<file path="src/rtl/clk_div_pkg.sv">
// Shared defaults and helpers for the multi-channel clock divider.
package clk_div_pkg;

  localparam int unsigned CNT_W_DEFAULT       = 18;
  localparam int unsigned DEFAULT_DIV_DEFAULT = 250000;

  // Channel-select width; a single channel still gets a 1-bit select.
  function automatic int unsigned ch_width(input int unsigned n);
    int unsigned w;
    w = int'($clog2(n));
    return (n <= 1) ? 1 : w;
  endfunction

endpackage

</file>
<file path="src/rtl/clock_divider_ch.sv">
// One divider channel: active/shadow half-period, counter, tick and divided clock.
module clock_divider_ch
  import clk_div_pkg::*;
#(
  parameter int unsigned CNT_W       = CNT_W_DEFAULT,
  parameter int unsigned DEFAULT_DIV = DEFAULT_DIV_DEFAULT
) (
  input  logic             clk,
  input  logic             rst,
  input  logic             en,
  input  logic             cfg_wr,
  input  logic             cfg_sync,
  input  logic [CNT_W-1:0] cfg_div,
  output logic             pending,
  output logic             tick,
  output logic             slow_clk
);

  logic [CNT_W-1:0] div;
  logic [CNT_W-1:0] cnt;
  logic [CNT_W-1:0] shadow;
  logic             div_zero;
  logic             wrap;

  assign div_zero = (div == '0);
  assign wrap     = en && !div_zero && (cnt == div - CNT_W'(1));

  // Counting first, then any accepted update overrides (sync beats a wrap).
  always_ff @(posedge clk) begin
    if (rst) begin
      div      <= CNT_W'(DEFAULT_DIV);
      shadow   <= CNT_W'(DEFAULT_DIV);
      cnt      <= '0;
      pending  <= 1'b0;
      tick     <= 1'b0;
      slow_clk <= 1'b0;
    end else begin
      tick <= 1'b0;
      if (pending && (!en || div_zero)) begin
        div     <= shadow;
        cnt     <= '0;
        pending <= 1'b0;
      end else if (wrap) begin
        cnt      <= '0;
        tick     <= 1'b1;
        slow_clk <= ~slow_clk;
        if (pending) begin
          div     <= shadow;
          pending <= 1'b0;
        end
      end else if (en && !div_zero) begin
        cnt <= cnt + CNT_W'(1);
      end else if (div_zero) begin
        cnt <= '0;
      end

      if (cfg_wr) begin
        if (cfg_sync) begin
          div      <= cfg_div;
          cnt      <= '0;
          slow_clk <= 1'b0;
          tick     <= 1'b0;
          pending  <= 1'b0;
        end else begin
          shadow  <= cfg_div;
          pending <= 1'b1;
        end
      end
    end
  end

endmodule

</file>
<file path="src/rtl/multi_clock_divider.sv">
// Bank of independent clock dividers sharing one valid/ready divisor update port.
module multi_clock_divider
  import clk_div_pkg::*;
#(
  parameter int unsigned NUM_CH      = 4,
  parameter int unsigned CNT_W       = CNT_W_DEFAULT,
  parameter int unsigned DEFAULT_DIV = DEFAULT_DIV_DEFAULT
) (
  input  logic                        clk,
  input  logic                        rst,
  input  logic [NUM_CH-1:0]           en,
  input  logic                        cfg_valid,
  output logic                        cfg_ready,
  input  logic [ch_width(NUM_CH)-1:0] cfg_ch,
  input  logic [CNT_W-1:0]            cfg_div,
  input  logic                        cfg_sync,
  output logic [NUM_CH-1:0]           tick,
  output logic [NUM_CH-1:0]           slow_clk
);

  localparam int unsigned CH_W    = ch_width(NUM_CH);
  localparam int unsigned CH_SPAN = 1 << CH_W;

  logic [NUM_CH-1:0]  pending;
  logic [CH_SPAN-1:0] pending_span;
  logic               cfg_xfer;

  // Unused select codes map to zero-padded bits, so they always read ready.
  assign pending_span = CH_SPAN'(pending);
  assign cfg_ready    = ~pending_span[cfg_ch];
  assign cfg_xfer     = cfg_valid && cfg_ready;

  for (genvar i = 0; i < NUM_CH; i++) begin : g_ch
    logic cfg_wr;
    assign cfg_wr = cfg_xfer && (cfg_ch == CH_W'(i));

    clock_divider_ch #(
      .CNT_W       (CNT_W),
      .DEFAULT_DIV (DEFAULT_DIV)
    ) u_ch (
      .clk      (clk),
      .rst      (rst),
      .en       (en[i]),
      .cfg_wr   (cfg_wr),
      .cfg_sync (cfg_sync),
      .cfg_div  (cfg_div),
      .pending  (pending[i]),
      .tick     (tick[i]),
      .slow_clk (slow_clk[i])
    );
  end

endmodule
</file>
<file path="config.mk">
export PLATFORM = ihp-sg13g2
export DESIGN_NAME = multi_clock_divider
export DESIGN_NICKNAME = d
export VERILOG_FILES = /design/src/rtl/clk_div_pkg.sv /design/src/rtl/clock_divider_ch.sv /design/src/rtl/multi_clock_divider.sv
export SDC_FILE = /design/constraint.sdc
export NUM_CORES = 1
export LEC_CHECK = 0
export ABC_AREA = 1
export BUFFER_PORTS_ARGS = -buffer_cell sg13g2_buf_2
export CAP_MARGIN = 20
export CORE_ASPECT_RATIO = 1.75
export CORE_MARGIN = 35
export CORE_UTILIZATION = 40
export DETAILED_ROUTE_END_ITERATION = 10
export PLACE_DENSITY_LB_ADDON = 0.05
export SKIP_CTS_REPAIR_TIMING = 1
export SYNTH_ARGS = -nofsm -noshare
export SYNTH_HDL_FRONTEND = slang
export SYNTH_SLANG_ARGS = --single-unit
export TNS_END_PERCENT = 10
</file>
<file path="constraint.sdc">
create_clock -name clk -period 3.9 [get_ports clk]
set_input_delay 0.39 -clock clk [delete_from_list [all_inputs] [get_ports clk]]
set_output_delay 0.39 -clock clk [all_outputs]
set_load 0.1 [all_outputs]
</file>
======== Yosys cells after proc, flatten, opt, wreduce, memory -nomap -nowiden ========
Cells that the tools add are included.
operators by class
  eq/ne operators ......................... 7
  add/subtract/negate cells ............... 8
  multiplexer cells ....................... 91
  $lt $le $gt $ge ......................... 1
  reductions and logical operators ........ 42
  bitwise operators ....................... 6
operators with widths
  kind                                                         count
  two-way mux 18 bit                                           44
  adder 18 x 1 -> 18 bit (second input constant)               4
  == test 18 bit                                               4
  logical NOT 18 bit                                           4
  subtractor 18 x 1 -> 18 bit (second input constant)          4
  two-way mux 1 bit                                            46
  logical AND 1 bit                                            17
  nonzero test 3 bit                                           4
  logical NOT 1 bit                                            8
  AND reduction 2 bit                                          4
  inverter 1 bit                                               6
  == test 2 bit (second input constant)                        2
  logical OR 1 bit                                             4
  less-than comparator 2 x 3 -> 1 bit (second input constant)  1
  binary-select mux 1 bit (select 2 bit)                       1
  == test 2 x 1 -> 1 bit (second input constant)               1
  logical NOT 2 bit                                            1
word-level totals
  output and inout bits ................... 9
  register bits after elaboration ......... 228
  word-level logic and storage cells ...... 179
  input bits .............................. 28

======== Depth between registers and ports, before layout ========
Gate-level depths: netlist (run 1).
  depth in word-level cells ............... 8
  depth in mapped cells ................... 29
  depth with buffers taken out ............ 26

======== Hierarchy ========
A second synthesis (run 1) with hierarchy kept.
unflattened totals
  cells, all modules ...................... 1954
  area total of the unflattened synthesis .. 26074.7 µm²
modules (own cells, without submodules)
  module                                times used  area an instance (µm²)  cells each
  clock_divider_ch at g_ch[0].u_ch ...  3           6506.4                  484
  clock_divider_ch at g_ch[3].u_ch      1           6388.5                  483
  multi_clock_divider                   1           166.9                   19

======== Worst setup path before layout (run 1) ========
Ideal clock, no wire load.
  kind .................................... register -> register
  from .................................... register g_ch[2].u_ch.div[0]
  to ...................................... register g_ch[2].u_ch.div[4]
  cell stages (with the launch flop) ...... 29
  buffers on the path ..................... 2
  data required time ...................... 3.775 ns
  data arrival time ....................... 2.479 ns
  setup time .............................. 0.125 ns
  clock period less this slack ............ 2.604 ns
  setup slack ............................. 1.296 ns
  path through ............................ dfrbpq_1 > nor3_1 > nand2_1 > nor2_2 > nand2_1 > nor2_1 > nand2b_1 > nor2_1 > nand2_1 > nor2_1 > nand2_2 > nor2_1 > nand2_1 > nor2_1 > nand2b_1 > nor2_1 > inv_1 > nand2_1 > nor2_1 > nor3_1 > nand4_1 > buf_2 > o21ai_1 > nand2_1 > buf_4 > nand2b_2 > inv_4 > a221oi_1 > o21ai_1
on the way
  word-level cells in the longest chain between the ends .. 8
  elaborated cells between the ends (all ways) .. 12
ends and longest elaborated chain
  element                                                              line                    source
  start: declaration                                                   clock_divider_ch.sv:19  logic [CNT_W-1:0] div;
  start signal: assignment                                             clock_divider_ch.sv:31  div <= CNT_W'(DEFAULT_DIV);
  start signal: assignment                                             clock_divider_ch.sv:40  div <= shadow;
  start signal: assignment                                             clock_divider_ch.sv:48  div <= shadow;
  branches (longest 5 deep; another with subtractor 18 x 1 -> 18 bit)  --
  two-way mux 18 bit *                                                 clock_divider_ch.sv:39  if (pending && (!en || div_zero)) begin
  two-way mux 18 bit                                                   clock_divider_ch.sv:58  if (cfg_sync) begin
  two-way mux 18 bit *                                                 clock_divider_ch.sv:57  if (cfg_wr) begin
Mark *: on every way between the ends.
A chain may end at the register's enable or synchronous reset.

======== Final worst setup path (run 1) ========
  from .................................... register g_ch[2].u_ch.div[0]
  to ...................................... register g_ch[2].u_ch.div[0]
The elaborated chain is that of the path after synthesis.

==> metrics.txt, run 1 <==
Antenna Cells 0; FF+latch count, synth 228; routed wl Metal3 16400 um; Slew @ Worst Pin 0.405 ns; first-pass GRT wire length 63800 um; Starting DRT DRC Count 418; CP Max Fanout 8; Post-synth top flop dfrbpq_1; fmax 303 MHz; Metal2 WL 23400 um; CTS buffer count 38; CP Launch Point g_ch[2].u_ch.div[0]; vias in the first global route 9410; Final Max Tran Viols 0; DR vias 9162; core area 53000 sq um; crit end category flop; clock latency at the later pin of the worst-skew pair 0.26 ns; Final Hold Vio Count 0; DRC viols 0; CTS Sinks 228; I/O Pins 37; input/output buffers 36; maxcap violations 0; area leader, netlist dfrbpq_1; Die W 245 um; Avg Inst Size Synth 16.0 sq um; Pleak 1.84 uW; CP required 4.03 ns; dpl cell area 23300 sq um; WL final 41000 um; RePlAce Congestion 0.492; die height 377 um; Sum Neg Setup Slack 0 ns; root buf cell buf_16; Rows 80; worst slack, placed 0.610 ns; worst vdd ir 3.05 mV; Synth cell types 35; post-DP HPWL 31900 um; Synth Cell Area 21500 sq um; final hold slack 0.291 ns; CTS tree done; hold path start rst; Critical R2R Launch g_ch[2].u_ch.div[0]; gr usage total 5.90%; worst min path class in -> reg; total gr overflow 0; initial antenna violation count 0; final core occ 47.5%; Detailed Routing Iterations Pass 1 4; htree depth 3; count leader, synth dfrbpq_1; clock-pin slew on the worst setup and hold paths 0.02 ns; sequential fraction of the synthesis area 51.9%; setup slack after layout 0.595 ns; effective utilization at floorplan 40.6%; CP Class reg -> reg; fin nets 1678; Syn. warnings 1; antenna viol nets, final 0; synth-to-layout area growth 17.0%; final setup vio count 0; crit start category flop; FILL cells 3171; Tap Cells 0; share of cells above drive strength 1 6.42%; Clock Skews 0.00511 ns; RSZ-0062 raised after global routing false; max layer used Metal4; WL Metal4 1220 um; Cell Pwr Density 226 nW/um^2; area share of the largest cell type after synthesis 51.9%; top cells by count, synth dfrbpq_1 (228), inv_1 (154), a21oi_1 (147); per-cell routed wire length 24.8 um; max-fanout violation count 0; design area 25200 sq um; deepest clock path buffer count 3; fin crit share 84.8%; top cells by area, synth dfrbpq_1 (52%), xnor2_1 (8.0%), a21oi_1 (6.2%); largest net degree at the start of global routing 9; crit path time final 3.31 ns; vias per cell 5.55; Worst Path Arrival 3.44 ns; die area 92500 sq um; status complete, no violations; Mapped Cells 1345; worst rel slew slack 83.8%
## registers in the layout, summed over array words and instances, names as in the netlist
signal / cells
g_ch.u_ch.div: 72
g_ch.u_ch.tick: 4
g_ch.u_ch.shadow: 72
g_ch.u_ch.pending: 4
g_ch.u_ch.slow_clk: 4
g_ch.u_ch.cnt: 72
## path summary, 6_finish.rpt
kind	endpoint	slack, ns	depth (start not counted)
min	g_ch[2].u_ch.div[9]	0.29	2
max reg2reg	g_ch[2].u_ch.div[0]	0.59	27
max	g_ch[2].u_ch.div[0]	0.59	27
min reg2reg	g_ch[2].u_ch.cnt[6]	0.30	2
## layout by cell type, fill, tap and decap left out, drive strengths merged, types with 11 or more instances in the layout
| cell type | Yosys | routed |
|---|---|---|
| tiehi | 1 | 228 |
| inv | 160 | 161 |
| o21ai | 115 | 115 |
| buf | 79 | 159 |
| nor2 | 105 | 105 |
| and2 | 11 | 11 |
| nand4 | 21 | 21 |
| nand2 | 113 | 113 |
| dfrbpq | 228 | 228 |
| nor3 | 74 | 74 |
| nor2b | 13 | 13 |
| xor2 | 11 | 11 |
| nand2b | 16 | 16 |
| a221oi | 21 | 21 |
| a21oi | 147 | 147 |
| a22oi | 56 | 56 |
| xnor2 | 118 | 118 |
| nand3 | 30 | 30 |
| nor4 | 16 | 16 |
## critical path, cell delays in order, from the launching register on
cell	delay [ns]
dfrbpq_1	0.20
nor3_1	0.19
nand2_1	0.13
nor2_2	0.08
nand2_1	0.08
nor2_1	0.11
nand2b_1	0.10
nor2_1	0.11
nand2_1	0.09
nor2_1	0.14
nand2_2	0.08
nor2_1	0.10
nand2_1	0.10
nor2_1	0.10
nand2b_1	0.10
nor2_1	0.09
inv_1	0.06
nand2_1	0.04
nor2_1	0.03
nor3_1	0.11
nand4_1	0.26
o21ai_1	0.11
nand2_1	0.10
buf_1	0.18
inv_1	0.11
buf_1	0.19
a22oi_1	0.10
a21oi_1	0.08
## kinds of logic (layout without fill, tap and decap cells)
kind of cell | Yosys count | in the layout | share of synthesized area, %
flops | 228 | 228 | 51.9
xor+xnor | 129 | 129 | 8.70
buf+inv | 240 | 320 | 7.76
compound gates | 340 | 340 | 15.3
simple gates | 407 | 407 | 16.3
other cells | 1 | 228 | 0.0337
## power by group
group	internal, uW	total [uW]	switching [uW]
clock	1530	2290	753
sequential	3160	3180	23.6
combinational	64.7	211	146
total	4760	5680	923
## stage by stage
| step | total power [uW] | std cells |
|---|---|---|
| finish | 5680 | 1652 |
| floorplan | 3350 | 1572 |
| global placement | 3420 | 1610 |
| detailed placement | 3420 | 1610 |
| global route | 5840 | 1652 |
| CTS | 5710 | 1652 |
## layer usage
metal / global-route usage [%] / vias to the layer above
Metal1: - / 5090
Metal2: 15.9 / 3979
Metal3: 8.54 / 93
Metal4: 0 / 0
Metal5: 0 / -
## layout make-up
cell class / count / area, sq um / area share, %
Multi-Input combinational cell: 876 / 8680 / 34.5
Inverter: 160 / 893 / 3.54
Tie cell: 228 / 1650 / 6.57
Timing Repair Buffer: 118 / 922 / 3.66
Clock inverter: 1 / 10.9 / 0.0432
Sequential cell: 228 / 11200 / 44.3
Clock buffer: 41 / 1860 / 7.38
No activity file was read; power rests on OpenSTA's default activity.
==> inputs of run 2 (changes only) <==
==> constraint.sdc (replaced) <==
create_clock -name clk -period 3.4 [get_ports clk]
set_input_delay 0.34 -clock clk [delete_from_list [all_inputs] [get_ports clk]]
set_output_delay 0.34 -clock clk [all_outputs]
set_load 0.1 [all_outputs]
==> run 2 against run 1 <==
Die area unchanged. Highest routed layer unchanged. Non-clock buffer count grew 6. Sequential share of layout area down 0.12 points. Wire length increased by 0.20%. Critical path depth decreased by 1. Design area is 0.28% higher.
==> metrics.txt, run 2 (synthesized netlist as in run 1, its figures left out) <==
status complete, no violations; initial antenna violation count 1; CTS tree done; Worst Path Arrival 3.15 ns; crit end category flop; RSZ-0062 raised after global routing false; Tap Cells 0; fmax 333 MHz; CP peak stage delay 0.22 ns; Clock Skews 0.00546 ns; max-fanout violation count 0; deepest clock path buffer count 3; core area 53000 sq um; root buf cell buf_16; RePlAce Congestion 0.491; fin nets 1684; first-pass GRT wire length 63900 um; CTS Sinks 228; Rows 80; worst slack, placed 0.216 ns; largest net degree at the start of global routing 9; share of cells above drive strength 1 6.94%; clock latency at the later pin of the worst-skew pair 0.26 ns; post-DP HPWL 32000 um; CP Class reg -> reg; Metal2 WL 24100 um; gr usage total 5.89%; CP required 3.54 ns; CTS buffer count 38; WL final 41100 um; Largest regs g_ch.u_ch.cnt: 72 flops, g_ch.u_ch.div: 72 flops, g_ch.u_ch.shadow: 72 flops; fin crit share 88.4%; final core occ 47.7%; WL Metal4 609 um; crit path time final 3.01 ns; FILL cells 3236; Starting DRT DRC Count 350; htree depth 3; Critical path buffers and inverters 5; input/output buffers 36; DR vias 9163; total gr overflow 0; CP Max Fanout 6; die height 377 um; worst vdd ir 7.15 mV; clock-pin slew on the worst setup and hold paths 0.02 ns; antenna viol nets, final 0; final setup vio count 0; worst rel slew slack 81.3%; vias per cell 5.53; Pwr Total 6500 uW; routed wl Metal3 16400 um; crit start category flop; slowest CP cell nor3_1; Final Hold Vio Count 0; most frequent cells in the layout dfrbpq_1 (228), tiehi (228), inv_1 (154); Slew @ Worst Pin 0.469 ns; Pleak 1.83 uW; Sum Neg Setup Slack 0 ns; I/O Pins 37; worst min path class in -> reg; DRC viols 0; Antenna Cells 0; vias in the first global route 9525; synth-to-layout area growth 17.3%; setup slack after layout 0.394 ns; Detailed Routing Iterations Pass 1 6; final hold slack 0.266 ns; die area 92500 sq um; Final Max Tran Viols 0; Die W 245 um; Cell Pwr Density 257 nW/um^2; effective utilization at floorplan 40.6%; per-cell routed wire length 24.8 um; crit-path leading delay family simple AND/OR/NAND/NOR gates; maxcap violations 0
-- run 2: area by class of cell --
cell class | count | area [sq um] | share of cell area (%)
tie | 228 | 1650 | 6.55
inverter | 160 | 893 | 3.53
sequential | 228 | 11200 | 44.2
multi-input combinational | 876 | 8700 | 34.4
clock buffer | 41 | 1860 | 7.36
timing repair buffer | 124 | 974 | 3.86
clock inverter | 1 | 10.9 | 0.0431
-- run 2: final timing paths --
path / from / endpoint / slack, ns / depth (start not counted)
setup / recovery: g_ch[0].u_ch.div[0] / g_ch[0].u_ch.div[17] / 0.39 / 26
hold / removal: rst / g_ch[2].u_ch.div[6] / 0.27 / 2
setup reg to reg: g_ch[0].u_ch.div[0] / g_ch[0].u_ch.div[17] / 0.39 / 26
hold reg to reg: g_ch[2].u_ch.cnt[6] / g_ch[2].u_ch.cnt[6] / 0.29 / 2
-- run 2: routing by layer --
layer / share of wire [%] / up-vias / global-route usage [%]
Metal1: - / 5105 / -
Metal2: 59 / 3999 / 15.8
Metal3: 40 / 59 / 8.56
Metal4: 1.5 / 0 / 0
Metal5: 0 / - / 0
-- run 2: worst register-to-register path, stage delays in order, from the launching register on --
cell	delay (ns)
dfrbpq_1	0.19
nor2_1	0.11
nand2b_1	0.11
nor2_1	0.10
inv_1	0.05
nor2_1	0.09
inv_1	0.06
nor3_1	0.20
nand2_2	0.11
nor3_1	0.22
nand2_2	0.11
nor2_2	0.09
nand2_2	0.07
nor3_1	0.15
nand2b_1	0.12
nor2_1	0.07
inv_1	0.06
nand2_1	0.05
xor2_1	0.10
nand4_1	0.15
nand2_1	0.09
nand2_1	0.14
nand2_2	0.07
inv_4	0.04
buf_1	0.12
a221oi_1	0.16
o21ai_1	0.07
-- run 2: power breakdown --
group	internal [uW]	switching, uW
Sequential	3620	27.7
Clock	1760	847
Combinational	75.2	166
-- run 2: per-stage QoR --
step / cells / instance area (sq um)
2_1_floorplan: 1572 / 23200
3_3_place_gp: 1613 / 23300
3_5_place_dp: 1613 / 23300
4_1_cts: 1655 / 25200
5_1_grt: 1658 / 25300
6_report: 1658 / 25300
==> inputs of run 3 (changes only) <==
--- a/config.mk
+++ b/config.mk
@@ -16,5 +16,6 @@
 export SKIP_CTS_REPAIR_TIMING = 1
 export SYNTH_ARGS = -nofsm -noshare
 export SYNTH_HDL_FRONTEND = slang
+export SYNTH_HIERARCHICAL = 1
 export SYNTH_SLANG_ARGS = --single-unit
 export TNS_END_PERCENT = 10
==> run 3 against run 2 <==
Clock skew is 0.00055 ns lower. Area after synthesis is 21% higher. Design area is 17% higher. Register-to-register slack better by 0.27 ns. Wire length is 18% higher. Critical path type unchanged. Critical endpoint is now g_ch[0].u_ch/cnt[0].
==> metrics.txt, run 3 <==
fmax 365 MHz; Rows 88; crit start category flop; first-pass GRT wire length 76900 um; DRC viols 0; Synth Cell Area 26100 sq um; most common cell after layout, fill and taps aside nand2_1; FILL cells 4052; footprint of the multi-input gates 12400 sq um; clock-pin slew on the worst setup and hold paths 0.02 ns; CP required 3.54 ns; vias per cell 5.34; die area 107000 sq um; Pleak 2.27 uW; Syn. warnings 7; area share of the largest cell type after synthesis 42.8%; root buf cell buf_16; area leader, netlist dfrbpq_1; RSZ-0062 raised after global routing false; Detailed Routing Iterations Pass 1 4; Die W 263 um; CTS buffer count 38; per-cell routed wire length 21.3 um; maxcap violations 0; CP Cell Sequence nor2_2, nand4_1, nor3_2, nand4_1, nor3_2, nand2_1, nand2_1, nand2_1, xnor2_1, nor4_1, nand2_2, nand3_1, buf_1, buf_1, nor4_1; status complete, no violations; Post-synth top flop dfrbpq_1; FF+latch count, synth 228; share of cells above drive strength 1 10.3%; placed insts 2231; WL final 48400 um; sequential fraction of the synthesis area 42.8%; CTS Sinks 228; synth-to-layout area growth 13.2%; I/O Pins 37; Sum Neg Setup Slack 0 ns; deepest clock path buffer count 3; CP peak stage delay 0.41 ns; die height 408 um; worst min path class in -> reg; largest net degree at the start of global routing 9; Top cell by count, worst path nand2_1; crit end category flop; count leader, synth nand2_1; max-fanout violation count 0; effective utilization at floorplan 40.6%; Worst Path Arrival 2.88 ns; Antenna Cells 0; Critical path buffers and inverters 2; fin crit share 80.5%; gr usage total 5.99%; CTS tree done; post-DP HPWL 38600 um; RePlAce Congestion 0.468; crit path time final 2.74 ns; core area 64200 sq um; final hold slack 0.279 ns; Slew @ Worst Pin 0.426 ns; worst vdd ir 4.41 mV; htree depth 3; fin nets 2299; Final Max Tran Viols 0; Avg Inst Size Synth 13.3 sq um; Largest regs g_ch.u_ch/cnt: 72 flops, g_ch.u_ch/div: 72 flops, g_ch.u_ch/shadow: 72 flops; Finished Layout Cells 2273; register area 11200 sq um; Synth cell types 34; total gr overflow 0; Starting DRT DRC Count 546; clock latency at the later pin of the worst-skew pair 0.26 ns; final setup vio count 0; DR vias 12100; crit-path leading delay family simple AND/OR/NAND/NOR gates; vias in the first global route 12100; slowest CP cell nand4_1; Mapped Cells 1954; most frequent cells in the layout nand2_1 (381), inv_1 (248), dfrbpq_1 (228), tiehi (228), nor2_1 (171); worst rel slew slack 83.0%; top cells by area, synth dfrbpq_1 (43%), nand2_1 (11%), a21oi_1 (5.9%); input/output buffers 36; top cells by count, synth nand2_1 (381), inv_1 (248), dfrbpq_1 (228); CP Max Fanout 8; Clock Skews 0.00491 ns; antenna viol nets, final 0; Tap Cells 0; Final Hold Vio Count 0; CP Class reg -> reg; Cell Pwr Density 225 nW/um^2; initial antenna violation count 0
## run 3: cell types whose count changed after synthesis, sizes merged, moves of 7 or more
cell / previous run / this run
a21o: 1 / 9
a21oi: 147 / 170
a221oi: 21 / 1
a22oi: 56 / 1
buf: 79 / 70
inv: 160 / 254
nand2: 113 / 447
nand2b: 16 / 9
nand3: 30 / 126
nor2: 105 / 217
nor2b: 13 / 132
o21ai: 115 / 94
xnor2: 118 / 49
xor2: 11 / 2
## run 3: cell families after synthesis
logic type / after synthesis / synth area share (%)
and+or+nand+nor: 1069 / 35.2
other: 4 / 0.111
DFF: 228 / 42.8
AOI/OAI and AO/OA: 275 / 9.72
buffers and inverters: 327 / 9.32
xor gates and xnor gates: 51 / 2.84
## run 3: power breakdown
group	internal, uW	switching, uW
logic	120	232
clock network	1760	864
registers	3640	30.8
## run 3: final timing paths
check / start / to / slack [ns] / cells past startpoint
max: g_ch[0].u_ch/div[1] / g_ch[0].u_ch/cnt[0] / 0.66 / 15
min reg2reg: g_ch[2].u_ch/slow_clk / g_ch[2].u_ch/slow_clk / 0.28 / 1
max reg2reg: g_ch[0].u_ch/div[1] / g_ch[0].u_ch/cnt[0] / 0.66 / 15
min: rst / g_ch[3].u_ch/div[11] / 0.28 / 2
## run 3: worst reg2reg max path, stage by stage, from the launching register on
cell and delay [ns]:
dfrbpq_1 0.20, nor2_2 0.10, nand4_1 0.21, nor3_2 0.18, nand4_1 0.41, nor3_2 0.18, nand2_1 0.13, nand2_1 0.06
nand2_1 0.06, xnor2_1 0.13, nor4_1 0.22, nand2_2 0.14, nand3_1 0.14, buf_1 0.19, buf_1 0.20, nor4_1 0.08
## run 3: per-stage QoR
stage / area (sq um) / power (uW) / setup slack, ns / util (%)
after floorplan: 27700 / 3960 / 1.50 / -
after global placement: 27600 / 4040 / 0.709 / 43.1
after detailed placement: 27600 / 4040 / 0.645 / 43.1
after CTS: 29500 / 6690 / 0.637 / 46.0
after global routing: 29500 / 6840 / 0.329 / 46.0
final: 29500 / 6640 / 0.662 / 46.0
## run 3: metal layers
layer | global-route usage (%) | vias to the layer above | share of wire, % | routed length [um]
Metal1 | - | 6788 | - | -
Metal3 | 8.36 | 150 | 37 | 18100
Metal5 | 0 | - | 0 | 0
Metal4 | 0.0672 | 0 | 2.5 | 1200
Metal2 | 16.3 | 5205 | 60 | 29100
## run 3: final cells by class
cell class / count / area share [%]
multi-input combinational: 1395 / 42.2
sequential: 228 / 37.8
clock buffer: 41 / 6.30
tie: 228 / 5.61
inverter: 254 / 4.72
timing repair buffer: 126 / 3.33
clock inverter: 1 / 0.0369
